File: src/rtl/core_pkg.sv
// Shared types for the data-SRAM arbiter: FSM states, SRAM request bundle.
package core_pkg;

    localparam int DAT_AW = 16;

    typedef enum logic [1:0] {
        PRI_M0,
        PRI_M1,
        LOCK_M1
    } arb_st_e;

    typedef struct packed {
        logic [DAT_AW-1:0] a;
        logic [3:0]        we;
        logic [31:0]       wd;
        logic [3:0]        re;
    } sram_req_t;

endpackage

File: src/rtl/u_dsram_arb.sv
// Two-master arbiter for the single-port data SRAM: core (m0) has fixed
// priority, the host port (m1) is promoted after STARVE_LIM lost cycles and
// may lock the port for read-modify-write. Read data is steered back to the
// master that issued the read one cycle earlier.
module u_dsram_arb
    import core_pkg::*;
#(
    parameter int STARVE_LIM = 4,
    parameter int CNT_W      = $clog2(STARVE_LIM + 1)
) (
    input  logic              clk,
    input  logic              rst,
    input  logic              m0_req,
    input  logic [DAT_AW-1:0] m0_a,
    input  logic [3:0]        m0_we,
    input  logic [31:0]       m0_wd,
    input  logic [3:0]        m0_re,
    output logic              m0_gnt,
    output logic              m0_rvalid,
    output logic [31:0]       m0_rd,
    input  logic              m1_req,
    input  logic [DAT_AW-1:0] m1_a,
    input  logic [3:0]        m1_we,
    input  logic [31:0]       m1_wd,
    input  logic [3:0]        m1_re,
    output logic              m1_gnt,
    output logic              m1_rvalid,
    output logic [31:0]       m1_rd,
    input  logic              m1_lock,
    output logic [DAT_AW-1:0] dat_a,
    output logic [3:0]        dat_we,
    output logic [31:0]       dat_wd,
    output logic [3:0]        dat_re,
    input  logic [31:0]       dat_rd
);

    arb_st_e          r_st;
    arb_st_e          w_st_nxt;
    logic [CNT_W-1:0] r_wcnt;
    logic [CNT_W-1:0] w_wcnt_nxt;
    logic             r_rd_pend;
    logic             r_rd_own;
    sram_req_t        w_m0;
    sram_req_t        w_m1;
    sram_req_t        w_sel;
    logic             w_rd_issue;

    assign w_m0 = '{a: m0_a, we: m0_we, wd: m0_wd, re: m0_re};
    assign w_m1 = '{a: m1_a, we: m1_we, wd: m1_wd, re: m1_re};

    // Grant selection: PRI_M0 favours the core, PRI_M1/LOCK_M1 favour the host.
    always_comb begin
        m0_gnt = 1'b0;
        m1_gnt = 1'b0;
        if (!rst) begin
            if (r_st == PRI_M0) begin
                if (m0_req)      m0_gnt = 1'b1;
                else if (m1_req) m1_gnt = 1'b1;
            end else begin
                if (m1_req)      m1_gnt = 1'b1;
                else if (m0_req) m0_gnt = 1'b1;
            end
        end
    end

    // SRAM request mux; a write suppresses any read enables in the same request.
    always_comb begin
        w_sel = '0;
        if (m1_gnt)      w_sel = w_m1;
        else if (m0_gnt) w_sel = w_m0;
        if (w_sel.we != '0) w_sel.re = '0;
    end

    assign dat_a      = w_sel.a;
    assign dat_we     = w_sel.we;
    assign dat_wd     = w_sel.wd;
    assign dat_re     = w_sel.re;
    assign w_rd_issue = (dat_re != '0);

    // Next-state and starvation-counter logic.
    always_comb begin
        w_st_nxt   = r_st;
        w_wcnt_nxt = r_wcnt;
        if (m1_gnt || !m1_req)
            w_wcnt_nxt = '0;
        else if (r_wcnt != CNT_W'(STARVE_LIM))
            w_wcnt_nxt = r_wcnt + 1'b1;
        unique case (r_st)
            PRI_M0: begin
                if (m1_gnt && m1_lock)
                    w_st_nxt = LOCK_M1;
                else if (m1_req && !m1_gnt && r_wcnt == CNT_W'(STARVE_LIM - 1))
                    w_st_nxt = PRI_M1;
            end
            PRI_M1: begin
                if (m1_gnt && m1_lock)
                    w_st_nxt = LOCK_M1;
                else if (m1_gnt || !m1_req)
                    w_st_nxt = PRI_M0;
            end
            LOCK_M1: begin
                if (!m1_lock)
                    w_st_nxt = PRI_M0;
            end
            default: w_st_nxt = PRI_M0;
        endcase
    end

    // State, counter and read-ownership registers.
    always_ff @(posedge clk) begin
        if (rst) begin
            r_st      <= PRI_M0;
            r_wcnt    <= '0;
            r_rd_pend <= 1'b0;
            r_rd_own  <= 1'b0;
        end else begin
            r_st      <= w_st_nxt;
            r_wcnt    <= w_wcnt_nxt;
            r_rd_pend <= w_rd_issue;
            r_rd_own  <= m1_gnt;
        end
    end

    // Read return steering; masked during reset so an in-flight read is dropped.
    always_comb begin
        m0_rvalid = r_rd_pend && !r_rd_own && !rst;
        m1_rvalid = r_rd_pend &&  r_rd_own && !rst;
        m0_rd     = m0_rvalid ? dat_rd : '0;
        m1_rd     = m1_rvalid ? dat_rd : '0;
    end

endmodule

File: config.mk
export PLATFORM = ihp-sg13g2
export DESIGN_NAME = u_dsram_arb
export DESIGN_NICKNAME = d
export VERILOG_FILES = /design/src/rtl/core_pkg.sv /design/src/rtl/u_dsram_arb.sv
export SDC_FILE = /design/constraint.sdc
export NUM_CORES = 1
export LEC_CHECK = 0
export ABC_AREA = 1
export ABC_CLOCK_PERIOD_IN_PS = 3800
export BUFFER_PORTS_ARGS = -buffer_cell sg13g2_buf_2
export CORE_ASPECT_RATIO = 0.5
export CORE_MARGIN = 22
export CORE_UTILIZATION = 36
export CTS_CLUSTER_DIAMETER = 50
export CTS_CLUSTER_SIZE = 8
export DETAILED_ROUTE_END_ITERATION = 10
export PLACE_DENSITY = 0.88
export SLEW_MARGIN = 10
export SYNTH_ARGS = -nofsm -noshare
export SYNTH_HDL_FRONTEND = slang
export SYNTH_SLANG_ARGS = --single-unit
export TNS_END_PERCENT = 100
File: constraint.sdc
create_clock -name clk -period 3.8 [get_ports clk]
set_clock_uncertainty 0.05 [all_clocks]
set_input_delay 1.14 -clock clk [delete_from_list [all_inputs] [get_ports clk]]
set_output_delay 1.14 -clock clk [all_outputs]
set_load 0.05 [all_outputs]
==> results of run 1 <==
[cell families (layout without fill, tap and decap cells)]
group	count (synthesis)	in the layout
AOI/OAI and AO/OA	56	56
xor gates and xnor gates	1	1
buffers and inverters	116	401
DFF	7	7
other	1	7
and+or+nand+nor	167	167
[flip-flops by register name (all words and copies together), names as in the netlist]
signal     cells
r_rd_own       1
r_st           2
r_rd_pend      1
r_wcnt         3
[metal layers]
layer | wire length [um] | GRT usage
Metal2 | 8210 | 0.285
Metal3 | 6670 | 0.161
Metal4 | 556 | 0.00157
Metal5 | 0 | 0
[final timing paths]
kind / from / end / slack (ns) / cells after the start
worst max-delay path: m1_req / dat_re[1] / 0.49 / 11
worst min-delay path: r_wcnt[0] / r_wcnt[0] / 0.22 / 1
worst max register to register: r_st[0] / r_rd_pend / 2.62 / 9
worst min register to register: r_wcnt[0] / r_wcnt[0] / 0.22 / 1
[critical path, delay by kind of cell]
| family | cells | cell delay (ns) |
|---|---|---|
| simple gates | 7 | 0.51 |
| buf+inv | 4 | 0.46 |
[Yosys cell counts (2+ instances only)]
library cell / number
buf_4: 3
dfrbpq_1: 7
nand2_2: 4
nand2_1: 63
buf_8: 2
inv_2: 2
o21ai_1: 54
nand3_1: 3
nor2_1: 71
nor2b_2: 8
buf_2: 5
buf_1: 7
a21oi_1: 2
nor3_1: 2
nor2b_1: 7
inv_1: 96
nand2b_1: 3
nor2_2: 6
[cell type report]
cell class / instances / share of cell area
tie: 7 / 0.00924
clock buffer: 3 / 0.00792
timing repair buffer: 298 / 0.485
sequential: 7 / 0.0624
inverter: 99 / 0.0997
multi-input combinational: 224 / 0.335
clock inverter: 1 / 0.000990
[through the flow]
stage               utilization  total power [uW]  area, um2
floorplan                     -               262       2970
global route              0.714               438       5500
CTS                       0.714               418       5500
detailed placement        0.708               368       5450
global placement          0.708               365       5450
finish                    0.714               416       5500
[report_power, final]
part	internal, uW	total, uW	switching [uW]
Clock	29.6	48.3	18.6
Sequential	103	104	0.775
Combinational	92.4	263	171
==> results by group, run 1 <==
Placed design
  – Place WS: 0.484 ns
  – HPWL after DPL: 14300 um
  – Placer Congestion: 0.635
  – I/O Buffers: 272
  – Dpl cells: 635

GRT
  – Total GRT Usage: 0.107
  – Vias in the first global route: 2778
  – Initial antenna violation count: 0
  – First-pass GRT wire length: 21100 um
  – Largest net degree at the start of global routing: 9
  – GR Overflow Total: 0

STA
  – Slew of the pin with the lowest slew margin: 0.180 ns
  – TNS Setup: 0 ns
  – Min Hold Slack: 0.223 ns
  – Final worst-path cycle share: 0.871
  – Fin. max-slew vios: 0
  – Finish-stage setup viols: 0
  – Max-slew headroom: 0.928
  – Unrepaired setup endpoints after global routing: false
  – Peak Freq: 302 MHz
  – Final worst slack: 0.492 ns
  – Final count of hold timing violations: 0
  – Final Critical Period: 3.31 ns
  – Max-fanout violation count: 0

Routing
  – DR vias: 2856
  – Vias/cell: 4.47
  – DR iter-0 viols: 107
  – First-pass iteration count of the detailed router: 4
  – Avg WL per Cell: 24.2 um
  – Routed Wire Length: 15400 um
  – Post-route ant nets: 0
  – DRC errors left: 0

Logic synthesis
  – Synthesis warning total: 1
  – Ranking of synthesized cells by area: inv_1 18%, nor2_1 18%, o21ai_1 17%
  – Multiplexer area fraction after synthesis: 0
  – #FFs+latches synth: 7
  – Post-synthesis compound-gate area fraction: 0.174
  – Post-synthesis simple-gate area fraction: 0.451
  – Yosys top cell area share: 0.179
  – Cell Area, Synth: 0.00293 mm2
  – Synth area leader: inv_1
  – Synth cell types: 21
  – Xor/xnor share of the synthesized area: 0.00496
  – Syn Inst Count: 348
  – Largest family of logic cells by synthesized area: simple AND/OR/NAND/NOR gates
  – Sequential area share after synthesis: 0.117
  – Most used DFF post-synth: dfrbpq_1
  – Mapped Avg Cell Area: 8.41 um2

Floorplan
  – Die area: 0.0185 mm2
  – Core ar.: 0.00769 mm2
  – Die Height: 108 um
  – # rows: 16
  – Tapcell count: 0
  – Chip Width: 172 um
  – Starting density of the core: 0.380
  – # IOs: 273

Final layout
  – Register area: 343 um2
  – Final nets: 789
  – Commonest non-fill, non-tap cell in the layout: buf_2
  – Most frequent cells in the layout: 272 x buf_2, 97 x inv_1, 71 x nor2_1
  – # diodes: 0
  – Multi-input logic area: 0.00184 mm2
  – Fillcell total: 454
  – P&R area growth vs syn: 87.8%
  – Number of cells in the finished layout apart from fillers: 639
  – Share of post-route cells with drive strength above 1: 0.465

Critical path
  – Slowest CP cell: buf_1
  – WP data arrival: 2.12 ns
  – Worst setup path class: in -> out
  – Startpoint types: primary input
  – Crit path max fanout: 8
  – Worst path max stage delay: 0.16 ns
  – Setup crit end kind: output pin
  – CP cell instances: buf_2, nor2b_2, nand2_2, buf_1, nor2b_1, nor2_2, nand2_2, nor2_2, inv_2, nor2b_2, buf_2
  – Worst EP required: 2.61 ns

CTS
  – Buffer levels on the longest clock path: 2
  – CTS tree: built
  – # hold bufs at CTS: 0
  – Postcts setup bufs: 0
  – Sink Count: 7
  – Max H-tree Level: 1
  – CTS Buf Count: 3
  – Root Buffer: buf_4
  – Clock latency on the worst-skew pair: 0.16 ns
  – PostCTS Resize Cnt: 0
  – Clock slew at reported path FFs: 0.04 ns

Power and ir drop
  – Worst IR Drop VDD: 1.40 mV
  – P_leak: 0.173 uW
  – Power Density: 75.6 mW/mm2

Outcome
  – Status: finished, final reports clean

Job
  – Max_cap viols: 0

Min path
  – HP Class: reg -> reg
Note: power is estimated with default switching activity, not from simulation.
==> run 2: changes to the inputs <==
--- a/config.mk
+++ b/config.mk
@@ -14,7 +14,7 @@
 export CTS_CLUSTER_DIAMETER = 50
 export CTS_CLUSTER_SIZE = 8
 export DETAILED_ROUTE_END_ITERATION = 10
-export PLACE_DENSITY = 0.88
+export PLACE_DENSITY = 0.86
 export SLEW_MARGIN = 10
 export SYNTH_ARGS = -nofsm -noshare
 export SYNTH_HDL_FRONTEND = slang
==> run 2 against run 1 <==
Clock power is 1% higher. Cell count did not move. Total power decreased by 0.30%. Utilization about the same. Non-clock buffer count unchanged. Largest cell class unchanged.
==> results by group, run 2 (synthesis results as in run 1) <==
Placed design
  – Placer Congestion: 0.638
  – HPWL after DPL: 13700 um
  – Post-place instance area: 0.00544 mm2
  – I/O Buffers: 272

Final layout
  – Commonest non-fill, non-tap cell in the layout: buf_2
  – Final nets: 789
  – # diodes: 0
  – Final instance area: 0.00549 mm2
  – Finished Core Util: 0.714
  – Most frequent cells in the layout: 274 x buf_2, 97 x inv_1, 71 x nor2_1
  – P&R area growth vs syn: 87.7%
  – Share of post-route cells with drive strength above 1: 0.466
  – Largest regs: r_wcnt (3), r_st (2)
  – Max reg flops: 3
  – Largest Register: r_wcnt

CTS
  – Max H-tree Level: 1
  – CTS tree: built
  – Buffer levels on the longest clock path: 2
  – Root Buffer: buf_4
  – # hold bufs at CTS: 0
  – CTS Buf Count: 3
  – PostCTS Resize Cnt: 0
  – Postcts setup bufs: 0
  – Sink Count: 7
  – Clock slew at reported path FFs: 0.04 ns
  – Clock latency on the worst-skew pair: 0.16 ns

Critical path
  – CP cell instances: buf_2, nor2b_1, nand2_2, buf_2, buf_1, buf_1, o21ai_1, buf_2
  – WP data arrival: 2.16 ns
  – CP Buf/Inv Count: 5
  – Crit path max fanout: 8
  – Worst reg-to-reg path cell count: 11
  – Worst setup path class: in -> out
  – Worst path max stage delay: 0.17 ns
  – Reg2reg start: r_st[1]
  – Worst EP required: 2.61 ns
  – Startpoint types: primary input
  – Setup slack, reg-to-reg: 2.61 ns
  – Family with the most delay on the worst path: buffers and inverters
  – R2r endpoint: r_rd_pend
  – Slowest CP cell: buf_2
  – Most used cell, CP: buf_2
  – Setup crit end kind: output pin

GRT
  – Initial antenna violation count: 0
  – Largest net degree at the start of global routing: 9
  – GR Overflow Total: 0
  – First-pass GRT wire length: 20400 um
  – Total GRT Usage: 0.103
  – Vias in the first global route: 2741

Routing
  – Avg WL per Cell: 23.2 um
  – DR vias: 2813
  – DRC errors left: 0
  – First-pass iteration count of the detailed router: 4
  – Routed Wire Length: 14800 um
  – DR iter-0 viols: 117
  – Post-route ant nets: 0
  – Vias/cell: 4.40

STA
  – Max-slew headroom: 0.934
  – TNS Setup: 0 ns
  – Final count of hold timing violations: 0
  – Unrepaired setup endpoints after global routing: false
  – Finish-stage setup viols: 0
  – Final worst-path cycle share: 0.881
  – Peak Freq: 299 MHz
  – Min Hold Slack: 0.219 ns
  – Slew of the pin with the lowest slew margin: 0.166 ns
  – Fin. max-slew vios: 0
  – Max-fanout violation count: 0
  – Final Critical Period: 3.35 ns

Floorplan
  – # rows: 16
  – Die Height: 108 um
  – # IOs: 273
  – Chip Width: 172 um
  – Die area: 0.0185 mm2
  – Tapcell count: 0
  – Starting density of the core: 0.380
  – Core ar.: 0.00769 mm2

Job
  – Max_cap viols: 0

Min path
  – HP Class: reg -> reg
  – Hold path depth: 1
  – Hold_sp: r_wcnt[0]
  – Hold Path Sink: r_wcnt[0]

Outcome
  – Status: finished, final reports clean

Power and ir drop
  – P_leak: 0.168 uW
  – Power Density: 75.5 mW/mm2
  – Worst IR Drop VDD: 1.23 mV
## run 2: layout make-up
| type | count | area (um2) |
|---|---|---|
| Fill cell | 466 | 2200 |
| Clock buffer | 3 | 43.5 |
| Timing Repair Buffer | 298 | 2660 |
| Multi-Input combinational cell | 224 | 1840 |
| Tie cell | 7 | 50.8 |
| Sequential cell | 7 | 343 |
| Clock inverter | 1 | 5.44 |
| Inverter | 99 | 548 |
## run 2: metal layers
layer / up-vias / routed length, um / share of wire / track usage
Metal1: 1570 / - / - / -
Metal4: 2 / 722 / 0.049 / 0
Metal2: 1154 / 8050 / 0.54 / 0.281
Metal5: - / 7 / 0.00047 / 0
Metal3: 87 / 6040 / 0.41 / 0.149
## run 2: power breakdown
| part | switching (uW) | total, uW | internal, uW |
|---|---|---|---|
| combinational | 169 | 262 | 92.3 |
| clock | 19.1 | 48.8 | 29.6 |
| sequential | 0.855 | 104 | 103 |
| total | 189 | 414 | 225 |
## run 2: worst max path at each step
| stage | start | slack, ns | to | cells past startpoint |
|---|---|---|---|---|
| after floorplan | rst | 0.38 | m0_rd[10] | 5 |
| after global placement | m0_req | 0.49 | dat_wd[31] | 8 |
| after detailed placement | m0_req | 0.46 | dat_wd[10] | 8 |
| after CTS | m0_req | 0.46 | dat_wd[10] | 8 |
| after global routing | m0_req | 0.37 | dat_a[9] | 8 |
| final | m0_req | 0.45 | dat_wd[10] | 8 |
## run 2: worst register-to-register path, stage delays in order, from the launching register on
cell and delay (ns):
dfrbpq_1 0.21, nor2_2 0.07, inv_2 0.04, nand2_1 0.06, nand2_2 0.08, buf_1 0.19, nor2b_2 0.06, nor2_2 0.06
nand2_1 0.07, nor2_2 0.09, o21ai_1 0.06, nand2_1 0.04
## run 2: per-stage QoR
stage                     total power, uW  cells  setup WS [ns]
final                                 414    639          0.451
after floorplan                       262    354          0.376
after CTS                             417    639          0.457
after global placement                364    635          0.493
after detailed placement              367    635          0.460
after global routing                  436    639          0.373
==> run 3: changes to the inputs <==
--- a/config.mk
+++ b/config.mk
@@ -15,6 +15,7 @@
 export CTS_CLUSTER_SIZE = 8
 export DETAILED_ROUTE_END_ITERATION = 10
 export PLACE_DENSITY = 0.86
+export RECOVER_POWER = 50
 export SLEW_MARGIN = 10
 export SYNTH_ARGS = -nofsm -noshare
 export SYNTH_HDL_FRONTEND = slang
==> run 3 against run 2 <==
Via count is 0.39% lower. Clock power rose by 0.8%. Cell count is the same. Hold slack about the same. Critical path type unchanged.
==> results by group, run 3 (synthesis results as in run 1) <==
Outcome
  – Status: finished, final reports clean

GRT
  – Total GRT Usage: 0.103
  – Largest net degree at the start of global routing: 9
  – Initial antenna violation count: 0
  – GR Overflow Total: 0
  – First-pass GRT wire length: 20400 um
  – Vias in the first global route: 2741

Routing
  – Metal4 wire len: 708 um
  – WL Metal3: 6000 um
  – Routed Wire Length: 14800 um
  – DR vias: 2802
  – DRC errors left: 0
  – First-pass iteration count of the detailed router: 4
  – Routed Metal2 length: 8060 um
  – DR iter-0 viols: 97
  – Highest metal used: Metal5
  – Avg WL per Cell: 23.1 um
  – Vias/cell: 4.38
  – Post-route ant nets: 0

Floorplan
  – # IOs: 273
  – Chip Width: 172 um
  – Die area: 0.0185 mm2
  – Starting density of the core: 0.380
  – # rows: 16
  – Die Height: 108 um
  – Tapcell count: 0
  – Core ar.: 0.00769 mm2

CTS
  – Clock slew at reported path FFs: 0.04 ns
  – Postcts setup bufs: 0
  – Buffer levels on the longest clock path: 2
  – CTS tree: built
  – # hold bufs at CTS: 0
  – Sink Count: 7
  – Clock latency on the worst-skew pair: 0.16 ns
  – Root Buffer: buf_4
  – CTS Buf Count: 3
  – PostCTS Resize Cnt: 0
  – Max H-tree Level: 1

STA
  – Peak Freq: 293 MHz
  – Final worst slack: 0.391 ns
  – Final worst-path cycle share: 0.897
  – Final count of hold timing violations: 0
  – Fin. max-slew vios: 0
  – Slew of the pin with the lowest slew margin: 0.255 ns
  – Unrepaired setup endpoints after global routing: false
  – Max-slew headroom: 0.898
  – Final Critical Period: 3.41 ns
  – Max-fanout violation count: 0
  – Finish-stage setup viols: 0
  – TNS Setup: 0 ns

Final layout
  – # diodes: 0
  – Commonest non-fill, non-tap cell in the layout: buf_2
  – Final nets: 789
  – P&R area growth vs syn: 83.4%
  – Number of cells in the finished layout apart from fillers: 639
  – Largest Register: r_wcnt
  – Largest regs: r_wcnt (3), r_st (2)
  – Max reg flops: 3
  – Share of post-route cells with drive strength above 1: 0.368
  – Finished Core Util: 0.698
  – Most frequent cells in the layout: 216 x buf_2, 97 x inv_1, 82 x buf_1

Placed design
  – Place WS: 0.460 ns
  – Dpl cells: 635
  – Placer Congestion: 0.638
  – I/O Buffers: 272
  – HPWL after DPL: 13700 um

Job
  – Max_cap viols: 0

Critical path
  – Worst path max stage delay: 0.18 ns
  – Most used cell, CP: buf_2
  – Crit path max fanout: 8
  – Worst EP required: 2.61 ns
  – Setup crit end kind: output pin
  – CP cell instances: buf_2, nor2b_1, nand2_1, buf_2, buf_1, buf_1, o21ai_1, buf_2
  – Worst setup path class: in -> out
  – Slowest CP cell: nand2_1
  – WP data arrival: 2.22 ns
  – Startpoint types: primary input

Min path
  – HP Class: reg -> reg

Power and ir drop
  – P_leak: 0.164 uW
  – Power Density: 76.0 mW/mm2
  – Worst IR Drop VDD: 1.87 mV
==> run 3: cell count changes in the layout (fill, tap and decap cells not counted) <==
cell | previous run | this run
nor2b_2 | 8 | 6
buf_1 | 24 | 82
buf_2 | 274 | 216
nor2_1 | 71 | 72
nand2_2 | 4 | 2
nor2b_1 | 7 | 9
nand2_1 | 63 | 65
nor2_2 | 6 | 5
==> run 3: through the flow <==
stage	cell area (um2)	power (uW)	hold slack, ns
after floorplan	2970	262	0.199
after global placement	5440	364	0.215
after detailed placement	5440	367	0.214
after CTS	5490	417	0.224
after global routing	5370	430	0.238
final	5370	408	0.219
==> run 3: power breakdown <==
group / total (uW) / internal [uW] / switching, uW
clock: 49.2 / 29.6 / 19.5
combinational: 255 / 86.6 / 168
sequential: 104 / 103 / 0.835
total: 408 / 219 / 188
==> run 3: worst paths after layout <==
path / startpoint / slack (ns) / end / cells past startpoint
setup reg to reg: r_st[1] / 2.54 / r_rd_pend / 11
hold reg to reg: r_wcnt[0] / 0.22 / r_wcnt[0] / 1
setup / recovery: m0_req / 0.39 / dat_wd[10] / 8
hold / removal: r_wcnt[0] / 0.22 / r_wcnt[0] / 1
==> run 3: area by class of cell <==
cell class,instances,area (um2)
repair buffers,298,2550
clock inverters,1,5.44
fillers,511,2320
clock buffers,3,43.5
tie cells,7,50.8
inverters,99,548
multi-input cells,224,1820
flip-flops and latches,7,343
==> run 3: critical path, delay by kind of cell <==
kind | cells | cell delay, ns
buffers and inverters | 5 | 0.69
and+or+nand+nor | 2 | 0.28
AOI/OAI and AO/OA | 1 | 0.11
==> run 3: per-layer routing <==
metal   track usage  up-vias
Metal5            0        -
Metal4            0        2
Metal3        0.149       80
Metal2        0.281     1150
Metal1            -     1570
